<file path="config.mk">
export PLATFORM = ihp-sg13g2
export DESIGN_NAME = ising_phase_reader
export DESIGN_NICKNAME = d
export VERILOG_FILES = /design/src/rtl/ising_phase_reader.sv
export SDC_FILE = /design/constraint.sdc
export NUM_CORES = 1
export LEC_CHECK = 0
export ABC_AREA = 1
export BUFFER_PORTS_ARGS = -buffer_cell sg13g2_buf_2
export CAP_MARGIN = 0
export CORE_MARGIN = 20
export CORE_UTILIZATION = 55
export CTS_BUF_LIST = sg13g2_buf_8 sg13g2_buf_16
export DETAILED_ROUTE_END_ITERATION = 6
export PLACE_DENSITY = 0.74
export SLEW_MARGIN = 15
export SYNTH_ARGS = -nofsm -noshare
export SYNTH_HDL_FRONTEND = slang
export SYNTH_SLANG_ARGS = --single-unit
</file>
<file path="constraint.sdc">
create_clock -name clk -period 10 [get_ports clk]
set_clock_uncertainty 0.15 [all_clocks]
set_input_delay 1 -clock clk [delete_from_list [all_inputs] [get_ports clk]]
set_output_delay 1 -clock clk [all_outputs]
set_load 0.02 [all_outputs]
</file>
<file path="src/rtl/ising_phase_reader.sv">
// rtl/ising_phase_reader.sv - oscillator phase readout: sync, windowed mismatch count, spin resolve, register read
// Optional raw counter readback: define PHASE_RAW_COUNT_EN
module ising_phase_reader #(
  parameter int NUM_SPINS   = 8,
  parameter int SYNC_STAGES = 2,
  parameter int CNT_WIDTH   = 16
) (
  input  logic                 clk,
  input  logic                 axi_rst,
  input  logic [NUM_SPINS-1:0] phase_in,
  input  logic                 phase_ref,
  input  logic                 start,
  input  logic [CNT_WIDTH-1:0] settle_len,
  input  logic [CNT_WIDTH-1:0] window_len,
  input  logic                 rready,
  input  logic                 rd_addr_match,
  input  logic [7:0]           rd_index,
  output logic [31:0]          rdata,
  output logic                 rvalid,
  output logic                 busy,
  output logic                 done
);

  typedef enum logic [1:0] {
    ST_IDLE   = 2'd0,
    ST_SETTLE = 2'd1,
    ST_SAMPLE = 2'd2,
    ST_DONE   = 2'd3
  } state_t;

  state_t state_q, state_d;

  logic [NUM_SPINS-1:0] sync_in_q  [SYNC_STAGES];
  logic [SYNC_STAGES-1:0] sync_ref_q;
  logic [NUM_SPINS-1:0] mismatch;

  logic [CNT_WIDTH-1:0] settle_cnt_q;
  logic [CNT_WIDTH-1:0] win_cnt_q;
  logic [CNT_WIDTH-1:0] win_len_q;
  logic [CNT_WIDTH-1:0] cnt_q [NUM_SPINS];
  logic [CNT_WIDTH-1:0] cnt_d [NUM_SPINS];
  logic [NUM_SPINS-1:0] spin_q, spin_d;
  logic                 busy_q, done_q;
  logic [31:0]          rdata_q;
  logic                 rvalid_q;
  logic [31:0]          rd_word;

  logic load_en, zero_win, sample_en, finish;
  logic rd_req;

  // Multi-flop synchronizers for the free-running oscillator outputs
  always_ff @(posedge clk or posedge axi_rst) begin
    if (axi_rst) begin
      for (int s = 0; s < SYNC_STAGES; s++) sync_in_q[s] <= '0;
      sync_ref_q <= '0;
    end else begin
      sync_in_q[0]  <= phase_in;
      sync_ref_q[0] <= phase_ref;
      for (int s = 1; s < SYNC_STAGES; s++) begin
        sync_in_q[s]  <= sync_in_q[s-1];
        sync_ref_q[s] <= sync_ref_q[s-1];
      end
    end
  end

  assign mismatch = sync_in_q[SYNC_STAGES-1] ^ {NUM_SPINS{sync_ref_q[SYNC_STAGES-1]}};

  // FSM state register
  always_ff @(posedge clk or posedge axi_rst) begin
    if (axi_rst) state_q <= ST_IDLE;
    else         state_q <= state_d;
  end

  // FSM next-state logic; DONE is a single-cycle state that falls back to IDLE
  always_comb begin
    state_d = state_q;
    case (state_q)
      ST_IDLE: begin
        if (start) begin
          if (window_len == '0)      state_d = ST_DONE;
          else if (settle_len == '0) state_d = ST_SAMPLE;
          else                       state_d = ST_SETTLE;
        end
      end
      ST_SETTLE: if (settle_cnt_q == CNT_WIDTH'(1)) state_d = ST_SAMPLE;
      ST_SAMPLE: if (win_cnt_q == CNT_WIDTH'(1))    state_d = ST_DONE;
      default:   state_d = ST_IDLE;
    endcase
  end

  // FSM output strobes driving the datapath
  always_comb begin
    load_en   = (state_q == ST_IDLE) && start;
    zero_win  = load_en && (window_len == '0);
    sample_en = (state_q == ST_SAMPLE);
    finish    = sample_en && (win_cnt_q == CNT_WIDTH'(1));
  end

  // Saturating counter increment and majority decision including the final sample
  always_comb begin
    for (int i = 0; i < NUM_SPINS; i++) begin
      cnt_d[i] = cnt_q[i];
      if (mismatch[i] && (cnt_q[i] != {CNT_WIDTH{1'b1}})) cnt_d[i] = cnt_q[i] + CNT_WIDTH'(1);
      spin_d[i] = (cnt_d[i] > (win_len_q >> 1));
    end
  end

  // Measurement datapath: window counters, mismatch counters, spin and status registers
  always_ff @(posedge clk or posedge axi_rst) begin
    if (axi_rst) begin
      settle_cnt_q <= '0;
      win_cnt_q    <= '0;
      win_len_q    <= '0;
      for (int i = 0; i < NUM_SPINS; i++) cnt_q[i] <= '0;
      spin_q       <= '0;
      busy_q       <= 1'b0;
      done_q       <= 1'b0;
    end else begin
      if (load_en) begin
        settle_cnt_q <= settle_len;
        win_cnt_q    <= window_len;
        win_len_q    <= window_len;
        for (int i = 0; i < NUM_SPINS; i++) cnt_q[i] <= '0;
        // An empty window completes immediately with all-zero results
        busy_q       <= !zero_win;
        done_q       <= zero_win;
        if (zero_win) spin_q <= '0;
      end
      if (state_q == ST_SETTLE) settle_cnt_q <= settle_cnt_q - CNT_WIDTH'(1);
      if (sample_en) begin
        for (int i = 0; i < NUM_SPINS; i++) cnt_q[i] <= cnt_d[i];
        win_cnt_q <= win_cnt_q - CNT_WIDTH'(1);
      end
      if (finish) begin
        spin_q <= spin_d;
        done_q <= 1'b1;
        busy_q <= 1'b0;
      end
    end
  end

  // Read word mux over current register contents, so a coincident update is not visible
  always_comb begin
    rd_word = '0;
    if (rd_index == 8'd0)      rd_word = {29'b0, state_q, done_q};
    else if (rd_index == 8'd1) rd_word = {{(32-NUM_SPINS){1'b0}}, spin_q};
`ifdef PHASE_RAW_COUNT_EN
    else begin
      for (int i = 0; i < NUM_SPINS; i++) begin
        if (rd_index == 8'(i + 2)) rd_word = 32'(cnt_q[i]);
      end
    end
`endif
  end

  assign rd_req = rready & rd_addr_match;

  // One-cycle read response; data is forced to zero when not valid
  always_ff @(posedge clk or posedge axi_rst) begin
    if (axi_rst) begin
      rvalid_q <= 1'b0;
      rdata_q  <= '0;
    end else begin
      rvalid_q <= rd_req;
      rdata_q  <= rd_req ? rd_word : 32'h0;
    end
  end

  assign rdata  = rdata_q;
  assign rvalid = rvalid_q;
  assign busy   = busy_q;
  assign done   = done_q;

endmodule
</file>
==> reports/summary.md, run 1 <==
The placed cell area was 0.0260 mm²; the post-detailed-placement half-perimeter wirelength was 41.8 mm. The xor and xnor fraction of the mapped netlist area came out at 0.0455. The run gives 56 as the number of cell rows. Among all cell types in the netlist, the one instantiated most often is sg13g2_nand2_1.

The worst ir drop on vdd is 0.00626 V. In the final design database the tool counted 2131 nets. The cell count after synthesis came out at 1980. The total of max-cap violations was 0; the final wirelength was 52.2 mm.

The clock transition at the registers of the reported paths works out to 30 ps. For this design, the sink count on the clock tree is 214. Kind of path behind the tightest hold check: reg2reg.

From bottom edge to top edge, the die measures 257 µm. The compound-gate portion of the synthesized area came out at 0.121. The floorplan step defined a die boundary enclosing 0.0659 mm². The tools report the number of well taps as 0.

Data on the critical path arrives at its endpoint at 2800 ps. The share of final-layout standard cells stronger than drive strength 1 came out at 0.105. The number of remaining DRC errors was 0. The wire length of the first global-routing pass came out at 81.2 mm. The final route contains 12.9k vias. The warning count from the yosys run was 1; the total of buffers placed on input and output ports was 64.

The DRC violation total after the first TritonRoute iteration came out at 821. The largest net degree at the start of global routing was 9. Once the clock tree was built, the setup fixing pass inserted 0 buffers.

The number of buffers added by the clock tree synthesis step was 32. The tools report the overall fraction of global-route tracks in use as 0.103. The logs give 0 for the number of max-fanout violations in the final report and 0 for the residual antenna-violating net count after detailed routing.

The filler cell count in the final layout was 2518. The clock passes through at most 3 buffers. The max-slew headroom at the worst pin was 0.815.

Most instantiated flip-flop cell in the synthesis netlist: sg13g2_dfrbpq_1. Of all nets on the critical path, the largest fanout is 8. Dividing total power by cell area gives a power density of 108 mW/mm². The multiplexer share of the synthesized area works out to 0. The share of the synthesized area in the top cell type works out to 0.406. In this run the mean area of a mapped cell was 13.0 µm².

The core region is 0.0458 mm². Flip-flop and latch count after synthesis: 214. The run gives 89 as the total I/O pin count. Kind of start point of the critical path: an input port.

TritonCTS built the clock tree. In this run the cell area of the synthesized design comes to 0.0258 mm². Dividing the detail-routed wire length by the instance count gives 25.1 µm. For the sequential-to-total area share from yosys stat, the log shows 0.406. Dominant combinational cell family by area after synthesis: simple AND/OR/NAND/NOR gates.

Share of the cycle needed by the critical path after routing: 0.277. After synthesis, the cell types taking the most area are sg13g2_dfrbpq_1, sg13g2_nand2_1, sg13g2_o21ai_1. The post-route setup TNS was 0 ps; the count of instances resized after the clock tree is built was 0. The nature of the critical path endpoint is a flop. The fraction of the mapped netlist area in simple logic gates is 0.325. The tools report the starting density of the core as 0.564. Setup violations remaining at the end of the flow were counted as 0.

Using the TritonRoute via totals, the vias-per-cell ratio works out to 6.22. The tree is rooted in a sg13g2_buf_8. The area added between synthesis and finish was 5.96%; the final antenna diode count was 0. The run finished with clean final reports. The tools report the final-report max-slew violation count as 0. The die boundary width was 257 µm; the critical path required time was 10030 ps.

The leakage power figure was 1280 nW. In this run the number of H-tree levels came out at 2. The tools report the routability congestion estimate as 0.505. The logs give 12.4k for the number of global-route vias before repair and 0 for the hold buffer count at cts. The critical path class is in2reg.

Static timing analysis puts the maximum clock frequency at 0.361 GHz. The total overflow reported by the global router was 0; the clock latency at the later pin of the worst-skew pair was 310 ps. The number of different library cells used by synthesis comes to 39. The worst path in the final design needs a cycle of 2770 ps, including I/O delays and setup.

Setup repair after global routing left no endpoint under its margin. Counting instances in the post-synthesis netlist gives the leading cell types as sg13g2_nand2_1, sg13g2_dfrbpq_1, sg13g2_o21ai_1. Post-route standard cell area excluding fillers: 0.0274 mm². The tools report the detailed-router iteration count before antenna repair as 4.

The initial antenna violation count came out at 0. The slew at the pin closest to its max-slew limit came out at 464 ps. sg13g2_dfrbpq_1 takes more of the synthesized area than any other cell. The final hold slack was 41.2 ps; the final hold violation count was 0.
==> sequential cells by signal, summed over array words and instances, names as in the netlist <==
register	count
busy	1
cnt_q	128
done	1
rdata	8
rvalid	1
settle_cnt_q	16
spin_q	8
state_q	2
sync_in_q	16
sync_ref_q	2
win_cnt_q	16
win_len_q	15
==> metrics by stage <==
step / cells / total power, W / util / setup slack, ps
2_1_floorplan: 2003 / 0.00204 / - / 5020
3_3_place_gp: 2043 / 0.00224 / 0.567 / 7040
3_5_place_dp: 2043 / 0.00227 / 0.567 / 6910
4_1_cts: 2077 / 0.00295 / 0.597 / 7240
5_1_grt: 2077 / 0.00310 / 0.597 / 7020
6_report: 2077 / 0.00296 / 0.597 / 7230
==> metal layers <==
layer   global-route usage  routed length [µm]  part of all wire
Metal5                   0                   0                 0
Metal4             0.00139                2640             0.051
Metal3               0.157               22100              0.42
Metal2               0.264               27400              0.52
==> critical path: stages <==
cell and delay [ps]:
sg13g2_buf_2 70, sg13g2_nand2_1 140, sg13g2_inv_1 150, sg13g2_nor2_1 100, sg13g2_buf_1 180, sg13g2_buf_1 230
sg13g2_buf_1 230, sg13g2_buf_1 220, sg13g2_buf_1 210, sg13g2_buf_1 160, sg13g2_nand2_1 70, sg13g2_o21ai_1 40
==> final cells by class <==
cell class	instances	area [µm²]	area share
inverter	217	1220	0.0446
clock inverter	1	7.26	0.000265
tie	24	174	0.00636
sequential	214	10500	0.383
clock buffer	33	1390	0.0507
timing repair buffer	176	1390	0.0509
multi-input combinational	1412	12700	0.464
==> cells in the final DEF, fill, tap and decap left out, types with 3 or more instances in the layout <==
cell type and n:
sg13g2_xor2_1 22, sg13g2_a21oi_1 78, sg13g2_nor3_2 16, sg13g2_nand3_1 109, sg13g2_inv_2 10, sg13g2_tielo 24
sg13g2_nand4_1 15, sg13g2_and3_1 11, sg13g2_a21o_1 5, sg13g2_nand2_2 44, sg13g2_nor2_2 27, sg13g2_buf_1 112
sg13g2_buf_16 28, sg13g2_and2_1 11, sg13g2_buf_2 64, sg13g2_nand2b_2 8, sg13g2_nand2_1 477, sg13g2_nor4_2 5
sg13g2_nand2b_1 40, sg13g2_inv_1 205, sg13g2_xnor2_1 59, sg13g2_or2_1 3, sg13g2_dfrbpq_1 214, sg13g2_nor2_1 156
sg13g2_o21ai_1 213, sg13g2_nor2b_1 21, sg13g2_buf_8 5, sg13g2_nor3_1 26, sg13g2_a21oi_2 3, sg13g2_nand3b_1 6
sg13g2_a22oi_1 32, sg13g2_nor2b_2 4, sg13g2_nor4_1 17
==> kinds of logic (layout without fill, tap and decap cells) <==
logic type,count (synthesis),after routing
compound gates,333,333
xor+xnor,81,81
buf+inv,353,427
flops,214,214
other cells,1,24
simple gates,998,998
==> power breakdown <==
group	switching, W	internal, W
combinational	0.000563	0.000269
sequential	0.0000971	0.00134
clock	0.000248	0.000441
==> path summary, 6_finish.rpt <==
check | startpoint | endpoint | slack [ps] | cells past startpoint
max | start | cnt_q[64]$_DFFE_PP0P_ | 7230 | 12
min in group asynchronous | axi_rst | win_cnt_q[6]$_DFFE_PP0P_ | 910 | 2
max in group asynchronous | axi_rst | spin_q[3]$_DFFE_PP0P_ | 7580 | 7
max reg2reg | sync_ref_q[1]$_DFF_PP0_ | spin_q[5]$_DFFE_PP0P_ | 7330 | 20
min | sync_ref_q[0]$_DFF_PP0_ | sync_ref_q[1]$_DFF_PP0_ | 40 | 0
min reg2reg | sync_ref_q[0]$_DFF_PP0_ | sync_ref_q[1]$_DFF_PP0_ | 40 | 0
No activity file was read; power rests on OpenSTA's default activity.
==> run 2, diff against run 1 <==
ABC_AREA = 0   (was 1)
PLACE_DENSITY = 0.75   (was 0.74)
clock period = 2.4 ns   (was 10 ns; I/O delays follow)
==> reports/summary.md, run 2 <==
The worst setup path is captured at a flop. The length in cells of the worst reg-to-reg path came out at 10. For the final count of negative-setup-slack endpoints, the log shows 0.

Fill cells in the final layout number 3134. The area enclosed by the die boundary was 0.0791 mm². The max-slew headroom at the worst pin came out at 0.819. Yosys attributes the largest share of cell area to sg13g2_dfrbpq_1, sg13g2_o21ai_1, sg13g2_buf_1. In this run the deepest clock path goes through 3 buffers.

The total stage count of the critical path was 10; the flip-flop and latch count after synthesis was 214. Input and output buffers added on the ports amount to 64. Data on the critical path arrives at its endpoint at 2230 ps. Summing over every cut layer, the via total after detailed routing is 18.3k. The final-report max-slew violation count was 0; the power share of the sequential group was 0.438. Setup repair after global routing left no endpoint under its margin. Initial antenna violation count: 0. The run gives 0.0574 mm² as the core footprint. In this design, the critical path's most frequently occurring cell is sg13g2_nand4_1. The starting density of the core is 0.558, and the share of the cycle needed by the critical path after routing is 0.915. The run gives 32 as the number of buffers added by the clock tree synthesis step. The wire length the detailed router placed on Metal2 was 36.0 mm. On the critical path, the stage with the largest delay is an instance of sg13g2_nand4_1. At the end of routability-driven placement, the weighted congestion stood at 0.541. The detailed-router iteration count before antenna repair was 5; the die boundary width was 281 µm.

The H-tree generated during clock tree synthesis spans 2 levels. The area added between synthesis and finish was 5.38%; the post-detailed-placement half-perimeter wirelength was 58.4 mm. The number of antenna diodes in the final layout is 0. The synthesized area per cell was 12.9 µm²; the number of well taps was 0. Setup slack on the worst reg-to-reg path comes out at 200 ps.

The post-route setup TNS came out at 0 ps. The maximum fanout encountered on the critical timing path was 7. The most instantiated flip-flop cell in the synthesis netlist is sg13g2_dfrbpq_1. The final hold violation count was 0. The worst register-to-register path begins at cnt_q[103]$_DFFE_PP0P_.

The warning count from the yosys run was 1. The total clock sinks was 214. Dividing the detail-routed wire length by the instance count gives 29.6 µm. After the first detailed-routing iteration, the DRC count stood at 1598. In this run the most critical hold path is launched from rd_index[1]. STA puts the critical path data required time at 2430 ps.

After the last flow step, the layout net total stands at 2603. Summing all placed instances gives a cell area of 0.0315 mm². Wire segments on Metal4 add up to 6.96 mm in the final route.

Kind of path behind the tightest hold check: in2reg. Power spread over the standard cell area amounts to 408 mW/mm². The clock reaches the later pin of the worst-skew pair after 320 ps. The area of all sequential standard cells was 0.0105 mm²; the overall fraction of global-route tracks in use was 0.121. In this run the remaining antenna-violating nets after routing total 0.

The tools report the amount of wire on Metal3 after detailed routing as 32.3 mm. The top cell types in the final layout, fill and taps aside, are sg13g2_o21ai_1, sg13g2_buf_1, sg13g2_nand2_1. In this design, the largest share of critical-path delay is due to simple AND/OR/NAND/NOR gates. The tools report the number of max-fanout violations in the final report as 0. The number of cell rows is 63. The share of final-layout standard cells stronger than drive strength 1 is 0.0659. The flow ran to the end, and the final reports show no timing, DRC or antenna violations.

The depth of the worst hold-timing path was 4; the largest net degree at the start of global routing was 9. Of all cell types, the one taking the most synthesized area is sg13g2_dfrbpq_1. TritonCTS built the clock tree. Cell internal power was estimated by the tool at 0.00909 W. The first global-routing pass estimated 117 mm of wire. The endpoint identified for the worst register-to-register timing path is spin_q[1]$_DFFE_PP0P_. The worst hold path terminates at rdata[1]$_DFF_PP0_. After technology mapping, the gate count stands at 2487. Walking the worst path, the cells encountered are nand4_1 > nor4_1 > buf_1 > a21oi_1 > nor2_1 > xnor2_1 > nand4_1 > or4_1 > o21ai_1 > a22oi_1. For this run, the slowest stage of the critical path takes 240 ps. The sum of buffers and inverters on the critical path works out to 1. The die is 281 µm tall. The worst setup path is launched from a flop. Pin placement for this block handled 89 I/O pins. For this block, the routed nets add up to 75.4 mm of wire.

Ranked by flip-flop count, first place goes to cnt_q. The worst ir drop on vdd is 0.00808 V. The area of the multi-input gates was 0.0178 mm². After synthesis, the most frequently instantiated cells are sg13g2_o21ai_1, sg13g2_buf_1, sg13g2_nand2_1. The synthesized netlist contains 41 unique library cells. The net switching share of the total power was 0.340.

Most instantiated library cell after synthesis: sg13g2_o21ai_1. Static timing analysis puts the maximum clock frequency at 0.455 GHz. By startpoint and endpoint, the worst setup path is classified as reg2reg.

The register with the most flip-flops in the layout has 128 of them. For the area of the mapped netlist, the log shows 0.0320 mm². The tools report the total overflow reported by the global router as 0. The post-route minimum period came out at 2200 ps. Max-cap violations in this run came to 0.

In the routed design, unresolved DRC markers number 0. The share of the synthesized area in the top cell type was 0.327. The tree is rooted in a sg13g2_buf_8.

The tools report the sequential-to-total area share from yosys stat as 0.327. The number of global-route vias before repair came out at 17.2k. The most frequent standard cell in the layout excluding fill and tap cells was sg13g2_o21ai_1. Clock transition at the registers of the reported paths: 30 ps. The routed via count divided by cell count was 7.18.

The analysis attributes to net switching a power of 0.00469 W. For this design the static power due to leakage is 1640 nW. The clock network power share is 0.212. The slew at the pin closest to its max-slew limit came out at 454 ps. For the share of total power in combinational logic, the log shows 0.349.

The post-route standard cell area excluding fillers is 0.0337 mm².
run 2: layout make-up:
type | count | area share
clock buffers | 33 | 0.0411
repair buffers | 371 | 0.0983
multi-input cells | 1801 | 0.527
inverters | 105 | 0.0172
flip-flops and latches | 214 | 0.311
clock inverters | 1 | 0.000215
tie cells | 24 | 0.00516
run 2: cell families after synthesis:
family / Yosys count / synth area share
AOI/OAI and AO/OA: 670 / 0.208
xor gates and xnor gates: 111 / 0.0503
buffers and inverters: 471 / 0.117
DFF: 214 / 0.327
muxes: 15 / 0.00850
other: 1 / 0.000227
and+or+nand+nor: 1005 / 0.288
run 2: how the worst max path moves through the flow:
stage	start	endpoint	slack, ps
5_1_grt	cnt_q[113]$_DFFE_PP0P_	spin_q[0]$_DFFE_PP0P_	50
2_1_floorplan	sync_ref_q[1]$_DFF_PP0_	spin_q[0]$_DFFE_PP0P_	480
4_1_cts	sync_ref_q[1]$_DFF_PP0_	spin_q[0]$_DFFE_PP0P_	100
3_5_place_dp	sync_ref_q[1]$_DFF_PP0_	spin_q[0]$_DFFE_PP0P_	130
3_3_place_gp	sync_ref_q[1]$_DFF_PP0_	spin_q[0]$_DFFE_PP0P_	150
6_report	cnt_q[103]$_DFFE_PP0P_	spin_q[1]$_DFFE_PP0P_	200
run 2: layer usage:
layer	GRT usage	share of wire	vias up
Metal4	0.0126	0.092	26
Metal3	0.186	0.43	979
Metal1	-	-	8817
Metal5	0	0.0026	-
Metal2	0.300	0.48	8483
run 2: worst register-to-register path, stage by stage (launching register included):
cell             delay (ps)
sg13g2_dfrbpq_1         230
sg13g2_nand4_1          240
sg13g2_nor4_1           200
sg13g2_buf_1            210
sg13g2_a21oi_1          180
sg13g2_nor2_1           130
sg13g2_xnor2_1          110
sg13g2_nand4_1          180
sg13g2_or4_1            220
sg13g2_o21ai_1          110
sg13g2_a22oi_1          100
run 2: per-stage QoR:
| stage | util | worst slack, ps | power (W) | hold slack [ps] | std cells |
|---|---|---|---|---|---|
| 2_1_floorplan | - | 478 | 0.00917 | 33.6 | 2510 |
| 3_3_place_gp | 0.550 | 145 | 0.0106 | 34.6 | 2463 |
| 3_5_place_dp | 0.550 | 126 | 0.0107 | 34.2 | 2463 |
| 4_1_cts | 0.587 | 104 | 0.0137 | 0.245 | 2541 |
| 5_1_grt | 0.588 | 47.4 | 0.0144 | 6.75 | 2549 |
| 6_report | 0.588 | 203 | 0.0138 | 21.9 | 2549 |
run 2: timing repair:
item | CTS | global route
hold buffers | 44 | 0
gates resized for setup | 0 | 3
setup endpoints to repair | 0 | 7
setup buffers | 0 | 8
hold endpoints to repair | 50 | 0
run 2: power groups by stage:
stage | clock network [W] | logic, W | registers, W
after CTS | 0.00293 | 0.00472 | 0.00603
after global routing | 0.00306 | 0.00527 | 0.00610
after floorplan | 0 | 0.00347 | 0.00570
after detailed placement | 0 | 0.00465 | 0.00607
after global placement | 0 | 0.00451 | 0.00607
final | 0.00292 | 0.00482 | 0.00604
==> run 3, diff against run 2 <==
PLACE_DENSITY = 0.73   (was 0.75)
clock period = 2.73 ns   (was 2.4 ns; I/O delays follow)
==> reports/summary.md, run 3 (same netlist as run 2, synthesis figures left out) <==
The floorplan has 63 rows. In this run the top signal layer used is Metal5. The tools report the post-route setup TNS as 0 ps.

The flow ran to the end, and the final reports show no timing, DRC or antenna violations. For the worst setup path, the data required time is 2780 ps. Summed over all nets, wire length on Metal3 after detailed routing comes to 33.9 mm. Summing all flip-flop and latch instances after layout gives 0.0105 mm². The filler cells instantiated in the layout total 3203.

Slew at the pin closest to its max-slew limit: 573 ps. Data arrives at the worst endpoint at 2510 ps. The tools report the area of the multi-input gates as 0.0178 mm². Share of the cycle needed by the critical path after routing: 0.903. The worst hold path begins at window_len[12]. The first routing iteration left 1385 violations. The critical path is of the reg2reg type. The H-tree generated during clock tree synthesis spans 2 levels.

Max-cap violations in this run came to 0. For the overall fraction of global-route tracks in use, the log shows 0.122. In this run the clock root is driven by a sg13g2_buf_8. For the final cell utilization of the core, the log shows 0.577. The worst register-to-register path begins at sync_ref_q[1]$_DFF_PP0_.

The logs give 0.558 for the starting density of the core and 0.0121 W for the final total power. The area added between synthesis and finish was 3.47%. The tools report the clock latency at the later pin of the worst-skew pair as 320 ps. The top cell types in the final layout, fill and taps aside, are sg13g2_o21ai_1, sg13g2_nand2_1, sg13g2_buf_1. The tools report the end of the worst register-to-register path as spin_q[6]$_DFFE_PP0P_. The kind of path behind the tightest hold check is in2reg. The final-report max-slew violation count is 0. STA classifies the critical path startpoint as a flop. TritonCTS built the clock tree.

The number of setup buffers added after CTS is 0. The routability congestion estimate was 0.548. Most frequent standard cell in the layout excluding fill and tap cells: sg13g2_o21ai_1.

The number of antenna diodes in the final layout is 0. Of all nets on the critical path, the largest fanout is 7. The register with the most flip-flops in the layout has 128 of them. Dividing total power by cell area gives a power density of 365 mW/mm². After detailed routing, the number of remaining DRC violations is 0. The die covers 0.0791 mm². No sink is reached through more buffers than the 3 on the longest clock path. The tools report the setup slack on the worst flop-to-flop path as 270 ps. The die boundary width came out at 281 µm. The tools report the leakage power figure as 1670 nW. The die is 281 µm tall.

The wire length the detailed router placed on Metal2 came out at 35.9 mm. Summed over all layers, the routed wires come to 76.3 mm. The depth of the worst hold-timing path came out at 3.

For the total I/O pin count, the log shows 89. The total clock sinks is 214. The tools report the via count as 18.2k. Setup repair after global routing left no endpoint under its margin. More flip-flops sit in one register than any other, and that register is cnt_q. Tap insertion was completed with 0 tapcells. Input and output buffers added on the ports amount to 64. The max-slew headroom at the worst pin was 0.772. The first detailed-routing pass ran for 5 iterations. The final count of negative-setup-slack endpoints was 0; the number of global-route vias before repair was 16.7k. The share of final-layout standard cells stronger than drive strength 1 is 0.0587.

The launch point of the worst path is sync_ref_q[1]$_DFF_PP0_. The number of max-fanout violations in the final report is 0, and the largest net degree at the start of global routing is 9. The worst path in the final design needs a cycle of 2460 ps, including I/O delays and setup. The wire length of the first global-routing pass is 117 mm, and the total overflow reported by the global router is 0. The final hold violation count came out at 0.

The worst ir drop on vdd is 0.0122 V. The hold-critical path endpoint was win_len_q[12]$_DFFE_PP0P_. The initial antenna violation count came out at 0.

The per-cell routed wire length was 30.5 µm. The number of cells on the worst reg-to-reg path is 10. Detailed placement finished with a half-perimeter wire length of 59.1 mm.

Based on the critical path, the design can be clocked at up to 0.406 GHz. Summed over all nets, wire length on Metal4 after detailed routing comes to 6.48 mm. The nature of the critical path endpoint was a flop. The clock transition at the registers of the reported paths is 30 ps. The floorplan step defined a core boundary enclosing 0.0574 mm². The routed via count divided by cell count is 7.25, and the number of buffers added by the clock tree synthesis step is 32. For this run, the post-layout net count is 2557. For the residual antenna-violating net count after detailed routing, the log shows 0.
-- run 3: cell types whose count changed in the layout (fill, tap and decap cells not counted), moves of 7 or more --
cell                  previous run  this run
sg13g2_dlygate4sd3_1            44        25
sg13g2_buf_2                    88        77
sg13g2_buf_1                   231       223
sg13g2_buf_4                     7         0
-- run 3: worst max-delay path by stage --
| stage | to | slack [ps] |
|---|---|---|
| finish | spin_q[6]$_DFFE_PP0P_ | 270 |
| global route | spin_q[6]$_DFFE_PP0P_ | 10 |
| CTS | spin_q[6]$_DFFE_PP0P_ | 290 |
| detailed placement | spin_q[6]$_DFFE_PP0P_ | 310 |
| global placement | spin_q[0]$_DFFE_PP0P_ | 400 |
| floorplan | busy$_DFFE_PP0P_ | 260 |
-- run 3: worst max-delay path, cell delays in order (launching register included) --
cell	delay (ps)
sg13g2_dfrbpq_1	280
sg13g2_buf_1	190
sg13g2_xor2_1	180
sg13g2_nand3_1	340
sg13g2_nor4_2	380
sg13g2_a21oi_2	130
sg13g2_o21ai_1	130
sg13g2_nand3_1	150
sg13g2_or4_1	190
sg13g2_o21ai_1	120
sg13g2_a22oi_1	90
-- run 3: repair_timing --
| action | 4_1_cts | 5_1_grt |
|---|---|---|
| hold endpoints to repair | 23 | 1 |
| gates resized for setup | 0 | 0 |
| hold buffers | 24 | 1 |
-- run 3: routing by layer --
layer   vias up  track usage
Metal4       28       0.0107
Metal3      939        0.192
Metal2     8452        0.298
Metal1     8736            -
Metal5        -            0
-- run 3: per-stage QoR --
step	instances	area [µm²]	hold WS [ps]	setup slack, ps
CTS	2502	33100	0.175	285
floorplan	2510	32200	33.6	261
global placement	2444	31300	34.6	396
detailed placement	2444	31300	34.8	312
finish	2503	33100	28.6	266
global route	2503	33100	10.9	14.7
-- run 3: area by class of cell --
type / instances / area share
Multi-Input combinational cell: 1801 / 0.537
Sequential cell: 214 / 0.316
Timing Repair Buffer: 325 / 0.0822
Clock buffer: 33 / 0.0419
Inverter: 105 / 0.0174
Tie cell: 24 / 0.00526
Clock inverter: 1 / 0.000219
-- run 3: report_power, final --
part / internal, W / total, W / switching [W]
clock: 0.00162 / 0.00257 / 0.000956
combinational: 0.00143 / 0.00420 / 0.00277
sequential: 0.00488 / 0.00533 / 0.000449
total: 0.00793 / 0.0121 / 0.00417
